`config.mk`:
```
export PLATFORM = asap7
export DESIGN_NAME = mem_rd_arbiter
export DESIGN_NICKNAME = d
export VERILOG_FILES = /design/src/rtl/mem_rd_arbiter.sv
export SDC_FILE = /design/constraint.sdc
export NUM_CORES = 1
export LEC_CHECK = 0
export ABC_CLOCK_PERIOD_IN_PS = 220
export BUFFER_PORTS_ARGS = -buffer_cell BUFx2_ASAP7_75t_R
export CAP_MARGIN = 30
export CORE_ASPECT_RATIO = 1.4
export CORE_MARGIN = 1.5
export CORE_UTILIZATION = 48
export CORNER = BC
export DETAILED_ROUTE_END_ITERATION = 6
export PLACE_DENSITY_LB_ADDON = 0.2
export SYNTH_ARGS = -nofsm -noshare
export SYNTH_HDL_FRONTEND = slang
export SYNTH_SLANG_ARGS = --single-unit
```
`constraint.sdc`:
```
# times in ps, capacitances in fF
create_clock -name clk -period 220 [get_ports clk]
set_clock_uncertainty 10 [all_clocks]
set_input_delay 22 -clock clk [delete_from_list [all_inputs] [get_ports clk]]
set_output_delay 22 -clock clk [all_outputs]
set_load 10 [all_outputs]
```
`src/rtl/mem_rd_arbiter.sv`:
```
// Four-requester arbiter for one shared single-read-port memory, with bounded bursts.
// Optional macro MEM_RD_ARB_FIXED_PRIO_EN selects fixed priority; by default arbitration is round-robin.
module mem_rd_arbiter #(
  parameter int ADDR_W    = 10,
  parameter int DATA_W    = 8,
  parameter int MAX_BURST = 16
) (
  input  logic                  clk,
  input  logic                  rst,
  input  logic [3:0]            req,
  input  logic [4*ADDR_W-1:0]   req_addr,
  output logic [3:0]            gnt,
  output logic [ADDR_W-1:0]     mem_addr,
  input  logic [DATA_W-1:0]     mem_data,
  output logic [DATA_W-1:0]     rd_data,
  output logic [3:0]            rd_valid,
  output logic                  busy
);

  localparam int CNT_W = $clog2(MAX_BURST + 1);

  typedef enum logic {IDLE, GRANT} state_t;

  // Handshake: a beat is gnt[k] & req[k] in the same cycle; its data returns
  // one cycle later on rd_data with rd_valid[k]. There is no back-pressure.
  state_t             state_q, state_d;
  logic [3:0]         gnt_q, gnt_d;
  logic [CNT_W-1:0]   cnt_q, cnt_d;
  logic               beat, last_beat, owner_req;
  logic [1:0]         win_idx;
`ifndef MEM_RD_ARB_FIXED_PRIO_EN
  logic [1:0]         ptr_q, ptr_d;
  logic [1:0]         rr_idx;
`endif

  assign owner_req = |(gnt_q & req);
  assign beat      = owner_req;
  assign last_beat = beat && (cnt_q == CNT_W'(MAX_BURST - 1));
  assign gnt       = gnt_q;
  assign busy      = |gnt_q;

  // Address is taken live from the granted requester every cycle.
  always_comb begin
    mem_addr = '0;
    for (int k = 0; k < 4; k++) begin
      if (gnt_q[k] && req[k]) mem_addr = req_addr[k*ADDR_W +: ADDR_W];
    end
  end

  // Winner of the current request vector; descending loop leaves the
  // highest-priority candidate as the final assignment.
  always_comb begin
    win_idx = 2'd0;
`ifdef MEM_RD_ARB_FIXED_PRIO_EN
    for (int i = 3; i >= 0; i--) begin
      if (req[i]) win_idx = 2'(i);
    end
`else
    rr_idx = 2'd0;
    for (int i = 3; i >= 0; i--) begin
      rr_idx = ptr_q + 2'(i);
      if (req[rr_idx]) win_idx = rr_idx;
    end
`endif
  end

  always_comb begin
    state_d = state_q;
    gnt_d   = gnt_q;
    cnt_d   = cnt_q;
`ifndef MEM_RD_ARB_FIXED_PRIO_EN
    ptr_d   = ptr_q;
`endif
    case (state_q)
      IDLE: begin
        if (|req) begin
          state_d = GRANT;
          gnt_d   = 4'b0001 << win_idx;
          cnt_d   = '0;
`ifndef MEM_RD_ARB_FIXED_PRIO_EN
          ptr_d   = win_idx + 2'd1;
`endif
        end
      end
      GRANT: begin
        if (!owner_req || last_beat) begin
          if (|req) begin
            gnt_d = 4'b0001 << win_idx;
            cnt_d = '0;
`ifndef MEM_RD_ARB_FIXED_PRIO_EN
            ptr_d = win_idx + 2'd1;
`endif
          end else begin
            state_d = IDLE;
            gnt_d   = 4'b0000;
            cnt_d   = '0;
          end
        end else if (beat) begin
          cnt_d = cnt_q + CNT_W'(1);
        end
      end
      default: begin
        state_d = IDLE;
        gnt_d   = 4'b0000;
        cnt_d   = '0;
      end
    endcase
  end

  always_ff @(posedge clk) begin
    if (rst) begin
      state_q  <= IDLE;
      gnt_q    <= 4'b0000;
      cnt_q    <= '0;
      rd_valid <= 4'b0000;
      rd_data  <= '0;
`ifndef MEM_RD_ARB_FIXED_PRIO_EN
      ptr_q    <= 2'd0;
`endif
    end else begin
      state_q  <= state_d;
      gnt_q    <= gnt_d;
      cnt_q    <= cnt_d;
      rd_valid <= beat ? gnt_q : 4'b0000;
      if (beat) rd_data <= mem_data;
`ifndef MEM_RD_ARB_FIXED_PRIO_EN
      ptr_q    <= ptr_d;
`endif
    end
  end

endmodule
```
`asap7_excerpts/config.mk`:
```
# Excerpt of asap7/config.mk
# The design's config.mk overrides what is set with ?=.
export DONT_USE_CELLS          = *x1p*_ASAP7* *xp*_ASAP7*
export DONT_USE_CELLS          += SDF* ICG*
export IO_PLACER_H             ?= M4
export IO_PLACER_V             ?= M5
export MIN_ROUTING_LAYER       ?= M2
export MIN_CLK_ROUTING_LAYER   ?= M4
export MAX_ROUTING_LAYER       ?= M7
```
`asap7_excerpts/tech.lef`:
```
# Excerpt of asap7/lef/asap7_tech_1x_201209.lef
LAYER M1
  TYPE ROUTING ;
  DIRECTION VERTICAL ;
  PITCH 0.036 ;
  WIDTH 0.018 ;
END M1
LAYER M2
  TYPE ROUTING ;
  DIRECTION HORIZONTAL ;
  WIDTH 0.018 ;
  PITCH 0.045 0.036 ;
END M2
LAYER M3
  TYPE ROUTING ;
  DIRECTION VERTICAL ;
  PITCH 0.036 ;
  WIDTH 0.018 ;
END M3
LAYER M4
  TYPE ROUTING ;
  DIRECTION HORIZONTAL ;
  PITCH 0.048 ;
  WIDTH 0.024 ;
END M4
LAYER M5
  TYPE ROUTING ;
  DIRECTION VERTICAL ;
  PITCH 0.048 ;
  WIDTH 0.024 ;
END M5
LAYER M6
  TYPE ROUTING ;
  DIRECTION HORIZONTAL ;
  PITCH 0.064 ;
  WIDTH 0.032 ;
END M6
LAYER M7
  TYPE ROUTING ;
  DIRECTION VERTICAL ;
  PITCH 0.064 ;
  WIDTH 0.032 ;
  TYPE ROUTING ;
  DIRECTION VERTICAL ;
END M7
# Excerpt of asap7/lef/asap7sc7p5t_28_R_1x_220121a.lef
SITE asap7sc7p5t
  CLASS CORE ;
  SIZE 0.054 BY 0.270 ;
END asap7sc7p5t
```
`asap7_excerpts/setRC.tcl`:
```
# Excerpt of asap7/setRC.tcl
# kohm/um and fF/um, for estimates until the routed wires are extracted.
set_layer_rc -layer M2 -resistance 4.62311E-02 -capacitance 1.84542E-01
set_layer_rc -layer M3 -resistance 3.63251E-02 -capacitance 1.53955E-01
set_layer_rc -layer M4 -resistance 2.03083E-02 -capacitance 1.89434E-01
set_layer_rc -layer M5 -resistance 1.93005E-02 -capacitance 1.71593E-01
set_layer_rc -layer M6 -resistance 1.18619E-02 -capacitance 1.76146E-01
set_layer_rc -layer M7 -resistance 1.25311E-02 -capacitance 1.47030E-01
set_wire_rc -signal -resistance 3.23151E-02 -capacitance 1.73323E-01
set_wire_rc -clock -resistance 5.13971E-02 -capacitance 1.44549E-01
```
`asap7_excerpts/cells.lib`:
```
/* Parts of the Liberty data used for synthesis and timing (excerpt, values as in the source). It
   holds, for a selection of cell families, the type with the most instances after synthesis (run
   1). Some cells of the worst setup path after layout (run 1) are included. Some of that path's
   arcs have their delay table, with only the index points near the path's slews and loads. Where
   several tables fit an arc's edges, the slowest sets its delay; tables that set no delay on this
   path are left out. Units and nominal conditions, the same in each file, are given once. Other
   cells, attributes and tables are omitted. */
/* asap7/lib/NLDM/asap7sc7p5t_AO_RVT_FF_nldm_211120.lib.gz */
library (asap7sc7p5t_AO_RVT_FF_nldm_211120) {
  delay_model : table_lookup;
  capacitive_load_unit (1,ff);
  leakage_power_unit : "1pW";
  time_unit : "1ps";
  voltage_unit : "1V";
  nom_temperature : 0;
  nom_voltage : 0.77;
  operating_conditions (PVT_0P77V_0C) {
    process : 1;
    temperature : 0;
    voltage : 0.77;
  }
  cell (AO21x1_ASAP7_75t_R) {
    area : 0.08748;
    leakage_power () {
      value : 82.0151;
    }
    pin (Y) {
      direction : output;
      function : "(A1 * A2) + (B)";
      max_capacitance : 46.08;
    }
    pin (A1) {
      direction : input;
      capacitance : 0.620008;
    }
    pin (A2) {
      direction : input;
      capacitance : 0.634173;
    }
    pin (B) {
      direction : input;
      capacitance : 0.634463;
    }
  }
}
/* asap7/lib/NLDM/asap7sc7p5t_INVBUF_RVT_FF_nldm_220122.lib.gz */
library (asap7sc7p5t_INVBUF_RVT_FF_nldm_211120) {
  lu_table_template (delay_template_7x7_x1) {
    variable_1 : input_net_transition;
    variable_2 : total_output_net_capacitance;
  }
  cell (BUFx6f_ASAP7_75t_R) {
    area : 0.1458;
    pin (Y) {
      direction : output;
      function : "A";
      max_capacitance : 184.32;
      timing () {
        related_pin : "A";
        timing_sense : positive_unate;
        timing_type : combinational;
        cell_fall (delay_template_7x7_x1) {
          index_1 ("10, 20");
          index_2 ("5.76, 11.52, 23.04");
          values ( \
            "14.9841, 17.745, 22.5971", \
            "18.0847, 20.795, 25.6444" \
          );
        }
      }
    }
    pin (A) {
      direction : input;
      capacitance : 1.33316;
    }
  }
  cell (INVx1_ASAP7_75t_R) {
    area : 0.04374;
    leakage_power () {
      value : 32.6162;
    }
    pin (Y) {
      direction : output;
      function : "!A";
      max_capacitance : 46.08;
    }
    pin (A) {
      direction : input;
      capacitance : 0.683716;
    }
  }
  cell (INVx3_ASAP7_75t_R) {
    area : 0.0729;
    pin (Y) {
      direction : output;
      function : "!A";
      max_capacitance : 92.16;
      timing () {
        related_pin : "A";
        timing_sense : negative_unate;
        timing_type : combinational;
        cell_fall (delay_template_7x7_x1) {
          index_1 ("10, 20");
          index_2 ("2.88, 5.76, 11.52");
          values ( \
            "6.47355, 8.99894, 13.435", \
            "8.23703, 11.5694, 16.7122" \
          );
        }
      }
    }
    pin (A) {
      direction : input;
      capacitance : 1.95945;
    }
  }
}
/* asap7/lib/NLDM/asap7sc7p5t_OA_RVT_FF_nldm_211120.lib.gz */
library (asap7sc7p5t_OA_RVT_FF_nldm_211120) {
  lu_table_template (delay_template_7x7_x1) {
    variable_1 : input_net_transition;
    variable_2 : total_output_net_capacitance;
  }
  cell (OA211x2_ASAP7_75t_R) {
    area : 0.11664;
    pin (Y) {
      direction : output;
      function : "(A1 * B * C) + (A2 * B * C)";
      max_capacitance : 92.16;
      timing () {
        related_pin : "C";
        timing_sense : positive_unate;
        timing_type : combinational;
        when : "(A1 * A2 * B)";
        cell_fall (delay_template_7x7_x1) {
          index_1 ("10, 20, 40");
          index_2 ("1.44, 2.88, 5.76, 11.52");
          values ( \
            "28.6706, 31.5883, 36.2155, 43.9349", \
            "31.9513, 34.8739, 39.486, 47.2416", \
            "39.046, 41.9706, 46.5695, 54.2892" \
          );
        }
      }
    }
    pin (A1) {
      direction : input;
      capacitance : 0.541166;
    }
    pin (A2) {
      direction : input;
      capacitance : 0.570419;
    }
    pin (B) {
      direction : input;
      capacitance : 0.437017;
    }
    pin (C) {
      direction : input;
      capacitance : 0.447261;
    }
  }
}
/* asap7/lib/NLDM/asap7sc7p5t_SIMPLE_RVT_FF_nldm_211120.lib.gz */
library (asap7sc7p5t_SIMPLE_RVT_FF_nldm_250407) {
  lu_table_template (delay_template_7x7) {
    variable_1 : input_net_transition;
    variable_2 : total_output_net_capacitance;
  }
  cell (AND2x2_ASAP7_75t_R) {
    area : 0.08748;
    cell_leakage_power : 91.3895;
    leakage_power () {
      value : 91.3895;
    }
    pin (Y) {
      direction : output;
      function : "(A * B)";
      max_capacitance : 92.16;
      timing () {
        related_pin : "A";
        timing_sense : positive_unate;
        timing_type : combinational;
        cell_fall (delay_template_7x7) {
          index_1 ("10, 20");
          index_2 ("1.44, 2.88");
          values ( \
            "16.4898, 18.7461", \
            "19.8157, 22.0731" \
          );
        }
      }
    }
    pin (A) {
      direction : input;
      capacitance : 0.565527;
    }
    pin (B) {
      direction : input;
      capacitance : 0.577011;
    }
  }
}
/* asap7/lib/NLDM/asap7sc7p5t_SEQ_RVT_FF_nldm_220123.lib */
library (asap7sc7p5t_SEQ_RVT_FF_nldm_220123) {
  lu_table_template (delay_template_7x7) {
    variable_1 : input_net_transition;
    variable_2 : total_output_net_capacitance;
  }
  cell (DFFHQNx1_ASAP7_75t_R) {
    area : 0.2916;
    leakage_power () {
      value : 150.698;
    }
    pin (QN) {
      direction : output;
      function : "IQN";
      max_capacitance : 46.08;
    }
    pin (CLK) {
      direction : input;
      capacitance : 0.52201;
    }
    pin (D) {
      direction : input;
      capacitance : 0.62135;
    }
    ff (IQN,IQNN) {
      clocked_on : "CLK";
      next_state : "!D";
    }
  }
  cell (DFFHQNx2_ASAP7_75t_R) {
    area : 0.30618;
    pin (QN) {
      direction : output;
      function : "IQN";
      max_capacitance : 92.16;
      timing () {
        related_pin : "CLK";
        timing_sense : non_unate;
        timing_type : rising_edge;
        cell_rise (delay_template_7x7) {
          index_1 ("20, 40, 80");
          index_2 ("1.44, 2.88, 5.76");
          values ( \
            "43.5267, 47.3786, 53.5183", \
            "47.2823, 51.1412, 57.2802", \
            "52.1248, 55.9769, 62.1195" \
          );
        }
      }
    }
    pin (CLK) {
      direction : input;
      capacitance : 0.521959;
    }
    pin (D) {
      direction : input;
      capacitance : 0.621553;
    }
    ff (IQN,IQNN) {
      clocked_on : "CLK";
      next_state : "!D";
    }
  }
}
```
## Use of the excerpt's cells after synthesis (run 1)

Instances and area:

| cell type | number | area of all instances (sq um) |
|---|---|---|
| DFFHQNx1 | 24 | 6.998 |
| INVx1 | 24 | 1.050 |
| AND2x2 | 17 | 1.487 |
| AO21x1 | 17 | 1.487 |
| OA211x2 | 12 | 1.400 |
| INVx3 | 3 | 0.219 |
| BUFx6f | 1 | 0.146 |
| other types (26) | 74 | 8.835 |
| all cells | 172 | 21.622 |

## Cell delays on the worst setup path of the routed design (run 1)

Extracted parasitics: loads include the wires, and delays are computed at the effective capacitance, not at the whole load.

- Kind: flip-flop to output port
- Launch clock arrival: 35.9 ps

Arcs:

| cell type | pins | transitions | input wire delay (ps) | input transition (ps) | output load (fF) | cell delay (ps) | output arrival (ps) |
|---|---|---|---|---|---|---|---|
| DFFHQNx2 | CLK -> QN | rise -> rise | 0.0 | 29.7 | 2.80 | 48.9 | 84.8 |
| INVx3 | A -> Y | rise -> fall | 0.2 | 19.9 | 3.05 | 8.3 | 93.3 |
| OA211x2 | C -> Y | fall -> fall | 0.4 | 10.3 | 4.23 | 33.7 | 127.5 |
| AND2x2 | A -> Y | fall -> fall | 0.4 | 18.8 | 0.73 | 18.3 | 146.2 |
| OA222x2 | B1 -> Y | fall -> fall | 0.1 | 5.7 | 1.50 | 21.7 | 168.0 |
| BUFx6f | A -> Y | fall -> fall | 0.1 | 10.1 | 10.34 | 16.2 | 184.3 |

- Arrival time: 186.1 ps
- Data required time: 188.0 ps
- Path slack: 1.9 ps

==> run_results.csv, run 1 <==
group,metric,value,unit
clocking,clock_path_buffers,2,
sta,final_min_period_over_clock_period,99.1,%
floorplanning,die-width,8.67,um
sta,tightestPinTransition,62.7,ps
routing,route.detailed.drc,0,
floorplanning,area_of_the_die,94.9,um^2
final_layout,mostFrequentLayoutCell,"BUFx2",
yosys,avg_cell_area_syn,0.126,um^2
sta,rsz0062_at_grt,"true",
power,power_leakage,0.0211,uW
final_layout,area_growth,46.7,%
routing,route.detailed.wl_per_inst,1.81,um
setup_path,setup.worst_path.start,"gnt[0]",
clocking,clock_tree_from_tritoncts,"done",
floorplanning,num_io_pins,81,
floorplanning,initial_core_util,50.9,%
routing,dr_wl_m3,277,um
job,max_capacitance_violation_count,0,
setup_path,start_kind,"flop",
final_layout,final_layout_size_suffix_gt1_share,62.9,%
sta,finalMaxSlewViolations,0,
setup_path,criticalPathCategory,"flop to output pin",
power,p_clk_share,8.6,%
routing,detail_route.first_pass.iterations,4,
yosys,synthesis.area,21.6,um^2
sta,finalSetupViolCount,0,
setup_path,critPathRequiredTime,188,ps
routing,drt-vias-per-instance,6.50,
yosys,synthesis.nets,226,
final_layout,most-common-layout-cells,"BUFx2 (84), INVx1 (24), DFFHQNx1 (22)",
sta,slew_headroom,80.4,%
setup_path,crit_arrival,186,ps
global_routing,grt_start_max_net_pins,16,
sta,setup_ws_post_layout,1.90,ps
clocking,cts.htree.levels,1,
final_layout,finish.cell_count_without_fillers,328,
routing,topRoutingLayerUsed,"M5",
min_path,hold_class,"input port to flop",
routing,routed_wire_length,595,um
global_routing,grtUsageTotal,7.31,%
clocking,numClockSinks,24,
clocking,clock_latency,36,ps
placement,detailed_place_hpwl,460,um
yosys,synth_cells,172,
yosys,async_reset_ff_share,0,%
global_routing,number_of_global_route_vias_before_repair,1923,
yosys,synth-warning-count,1,
clocking,clk_pin_slew,30,ps
floorplanning,core-area,42.5,um^2
power,pwr-share-comb,62.2,%
power,intPower,435,uW
floorplanning,dieHeight,10.9,um
routing,route.vias.total,2132,
sta,finalHoldViolCount,0,
placement,placed_cells_incl_taps,303,
setup_path,r2r-end,"ptr_q[0]",
clocking,cts-buffers-inserted,3,
sta,maxClockFrequency,4590,MHz
yosys,yosysUniqueCellTypes,33,
power,proportion_of_total_power_due_to_net_switching,43.2,%
routing,route.layer.m2.wl,205,um
global_routing,gr-total-overflow,0,
power,power_density,24200,mW/mm^2
yosys,synth_top_flop_cell,"DFFHQNx1",
floorplanning,floorplan.rows,28,
yosys,synth.ff_latch_count,24,
setup_path,path_max_fanout,5,
setup_path,critical_path.endpoint_type,"output pin",
final_layout,fin_nets,328,
yosys,synth_sequential_area_ratio,32.4,%
routing,antenna_left,0,
setup_path,r2r_start,"gnt[2]",
routing,wl_m4,81,um
routing,detail_route.iter0.violations,36,
status,status,"completed",
final_layout,total_inserted_antenna_cells,0,
sta,final.min_clock_period,218,ps
min_path,startpoint_of_the_lowest_slack_hold_path,"mem_data[0]",
power,vdd_ir_drop_max,8.17,mV
setup_path,ff2ff_path_depth,6,
placement,post-place-ws,18.8,ps
power,power_switching,331,uW
placement,gp_congestion,0.517,
setup_path,crit_path_end,"mem_addr[0]",
power,seqPwrFrac,29.2,%
clocking,cts-root-buf,"BUFx2",
global_routing,grt_first_pass_wirelength,925,um
placement,port_buffers,80,
setup_path,r2r_slack,27,ps
## routing by layer
layer  vias up  global-route usage [%]
M5           0                    2.66
M6           0                       0
M7           -                       0
M2        1102                    15.5
M3         163                    14.6
M4          36                    2.71
M1         831                       -
## power by group through the flow
stage | registers, uW | logic, uW | clock network, uW
after global routing | 225 | 491 | 70.6
after global placement | 232 | 420 | 0
after CTS | 224 | 450 | 65.8
after floorplan | 230 | 340 | 0
final | 224 | 477 | 65.8
after detailed placement | 232 | 420 | 0
## critical path, stage by stage (launching register included)
cell and delay [ps]:
DFFHQNx2 49, INVx3 8, OA211x2 34, AND2x2 18, OA222x2 22, BUFx6f 16
## through the flow
step / util (%) / hold slack [ps] / TNS, ps / cell area [um^2] / total power (uW)
6_report: 74.7 / 6.01 / 0 / 31.7 / 766
4_1_cts: 72.4 / 6.27 / 0 / 30.7 / 740
5_1_grt: 74.7 / 4.80 / -8.17 / 31.7 / 787
3_5_place_dp: 67.5 / 28.1 / 0 / 28.6 / 653
2_1_floorplan: - / 23.1 / 0 / 21.6 / 571
3_3_place_gp: 67.5 / 27.9 / 0 / 28.6 / 652
## flip-flops by register name, indices dropped and copies added, names as in the netlist
signal    count
gnt           4
cnt_q         5
rd_data       8
state_q       1
ptr_q         2
rd_valid      4
## repair_timing
item / 4_1_cts / 5_1_grt
hold buffers: 11 / 0
pin swaps: 1 / 5
setup buffers: 4 / 5
hold endpoints to repair: 13 / 0
gates resized for setup: 18 / 18
endpoints found under the setup margin: 10 / 10
gates cloned: 2 / 0
## layout make-up
cell class	count	area (um^2)
flip-flops and latches	24	7.03
fillers	216	10.7
multi-input cells	114	13.1
inverters	28	1.36
repair buffers	103	8.38
clock buffers	3	0.219
well taps	56	1.63
## synth_stat cells (2+ instances only)
cell	instances	share of area, %
AND4x1	3	1.4
OR3x1	11	4.5
AOI21x1	3	1.6
NAND2x1	2	0.81
INVx3	3	1.0
DFFHQNx1	24	32
AOI211x1	3	2.4
AND3x1	2	0.81
OA21x2	8	3.8
AOI22x1	2	1.3
INVx1	24	4.9
BUFx2	4	1.3
OA211x2	12	6.5
OR4x1	3	1.4
AND2x2	17	6.9
AO21x1	17	6.9
NOR2x1	5	2.0
AO22x1	2	1.2
XNOR2x2	2	1.5
BUFx3	3	1.2
OA222x2	10	8.1
## worst min-delay path by stage
stage	to	slack (ps)	cells past startpoint
6_report	rd_data[0]	6	3
4_1_cts	rd_data[7]	6	3
2_1_floorplan	rd_data[0]	23	1
3_5_place_dp	gnt[1]	28	2
5_1_grt	rd_data[1]	5	3
3_3_place_gp	gnt[0]	28	2
## cell families (layout without fill, tap and decap cells)
family,count (synthesis),count (layout),share of synthesized area [%]
xor+xnor,2,2,1.48
buf+inv,36,134,9.51
flops,24,24,32.4
compound gates,62,64,35.7
simple gates,48,48,20.9
Power figures use the tool's default switching activity.
==> inputs of run 2 (changes only) <==
Settings changed: ABC_CLOCK_PERIOD_IN_PS 220 to 180, CORE_UTILIZATION 48 to 43.
Clock period 220 ps to 180 ps, I/O delays scaled along.
==> run_results.csv, run 2 (same netlist as run 1, synthesis figures left out) <==
group,metric,value,unit
clocking,clock_tree_from_tritoncts,"done",
sta,final_min_period_over_clock_period,121,%
routing,detail_route.iter0.violations,36,
final_layout,fin_nets,346,
floorplanning,floorplan.rows,30,
setup_path,ff2ff_path_depth,6,
clocking,cts-root-buf,"BUFx2",
routing,drt-vias-per-instance,6.01,
clocking,cts.htree.levels,1,
setup_path,r2r-end,"ptr_q[0]",
clocking,clock_path_buffers,2,
status,violated_checks,"negative setup slack",
clocking,numClockSinks,24,
routing,antenna_left,0,
min_path,hold_class,"input port to flop",
sta,finalSetupViolCount,12,
setup_path,start_kind,"flop",
final_layout,finish.cell_count_without_fillers,351,
setup_path,r2r_slack,-2,ps
sta,rsz0062_at_grt,"true",
floorplanning,num_io_pins,81,
global_routing,grtUsageTotal,7.58,%
job,max_capacitance_violation_count,0,
sta,fin_worst_hold_slack,5.97,ps
sta,finalMaxSlewViolations,0,
floorplanning,core-area,48.1,um^2
clocking,cts-buffers-inserted,3,
sta,tightestPinTransition,67.8,ps
final_layout,final_layout_size_suffix_gt1_share,64.6,%
power,power_density,29400,mW/mm^2
routing,route.detailed.drc,0,
setup_path,critical_path.endpoint_type,"output pin",
final_layout,most-common-layout-cells,"BUFx2 (90), INVx1 (24), DFFHQNx1 (23)",
setup_path,r2r_start,"gnt[3]",
clocking,clk_pin_slew,32,ps
routing,route.vias.total,2111,
global_routing,gr-total-overflow,0,
routing,detail_route.first_pass.iterations,2,
sta,finalHoldViolCount,0,
placement,gp_congestion,0.517,
sta,final.min_clock_period,218,ps
placement,placed_cells_incl_taps,321,
power,totalPowerFinal,988,uW
setup_path,path_max_fanout,6,
global_routing,grt_first_pass_wirelength,975,um
setup_path,setup.worst_path.start,"gnt[2]",
status,status,"finished with violations",
setup_path,criticalPathCategory,"flop to output pin",
routing,route.detailed.wl_per_inst,1.80,um
power,vdd_ir_drop_max,5.06,mV
global_routing,grt_start_max_net_pins,16,
floorplanning,initial_core_util,44.9,%
setup_path,critPathRequiredTime,152,ps
floorplanning,die-width,8.99,um
floorplanning,dieHeight,11.4,um
final_layout,mostFrequentLayoutCell,"BUFx2",
power,power_leakage,0.0230,uW
placement,post-place-ws,-3.93,ps
final_layout,total_inserted_antenna_cells,0,
floorplanning,area_of_the_die,102,um^2
placement,detailed_place_hpwl,488,um
setup_path,crit_path_end,"mem_addr[7]",
setup_path,crit_arrival,190,ps
final_layout,largest_reg_flops,8,
sta,setup_ws_post_layout,-38.0,ps
clocking,clock_latency,38,ps
sta,maxClockFrequency,4590,MHz
routing,routed_wire_length,632,um
sta,slew_headroom,78.8,%
final_layout,max_flop_register,"rd_data",
final_layout,largestRegisters,"rd_data (8), cnt_q (5)",
placement,port_buffers,80,
final_layout,area_growth,55.5,%
global_routing,number_of_global_route_vias_before_repair,2007,
==> run 2: cell count changes in the layout (fill, tap and decap cells not counted) <==
cell and change:
AO22x2 -1, BUFx2 +6, BUFx3 +8, BUFx6f +6, DFFHQNx1 +1, DFFHQNx2 -1, NAND2x1 +1, NAND2x2 -1
==> run 2: repair_timing <==
action | 4_1_cts | 5_1_grt
cloned | 2 | 0
hold buffers | 10 | 8
resized for setup | 41 | 3
pin swaps | 6 | 8
endpoints found under the hold margin | 13 | 8
setup endpoints to repair | 14 | 28
setup buffers | 6 | 4
==> run 2: layout make-up <==
| type | instances | area [um^2] |
|---|---|---|
| inverters | 28 | 1.36 |
| multi-input cells | 113 | 12.9 |
| flip-flops and latches | 24 | 7.01 |
| well taps | 60 | 1.75 |
| clock buffers | 4 | 0.335 |
| repair buffers | 122 | 10.3 |
| fillers | 266 | 14.5 |
==> run 2: how the worst min path moves through the flow <==
stage,from,to,cells after the start
floorplan,mem_data[0],rd_data[0],1
global placement,rst,gnt[0],2
detailed placement,rst,gnt[0],2
CTS,mem_data[6],rd_data[6],3
global route,rst,gnt[1],4
finish,rst,rd_valid[2],4
==> run 2: layer usage <==
layer	vias to the layer above	routed length [um]	global-route usage, %
M6	0	0	0
M4	42	56	2.46
M7	-	0	0
M5	0	42	3.43
M1	865	-	-
M3	139	320	16.5
M2	1065	213	14.2
==> run 2: critical path, cell delays in order (launching register included) <==
cell	delay, ps
DFFHQNx1	48
INVx3	9
AO22x2	23
BUFx6f	15
AO21x1	16
OA222x2	23
BUFx6f	17
==> run 2: through the flow <==
step	area, um^2	TNS (ps)	util, %
detailed placement	30.1	-34.8	62.6
global placement	30.1	-28.2	62.6
global route	33.6	-461	69.9
CTS	32.9	-365	68.4
floorplan	21.7	-250	-
finish	33.6	-371	69.9
==> run 2: power by group <==
part           switching, uW  internal, uW  total [uW]
logic                    334           282         616
registers               19.4           253         273
clock network           63.7          36.2        99.9
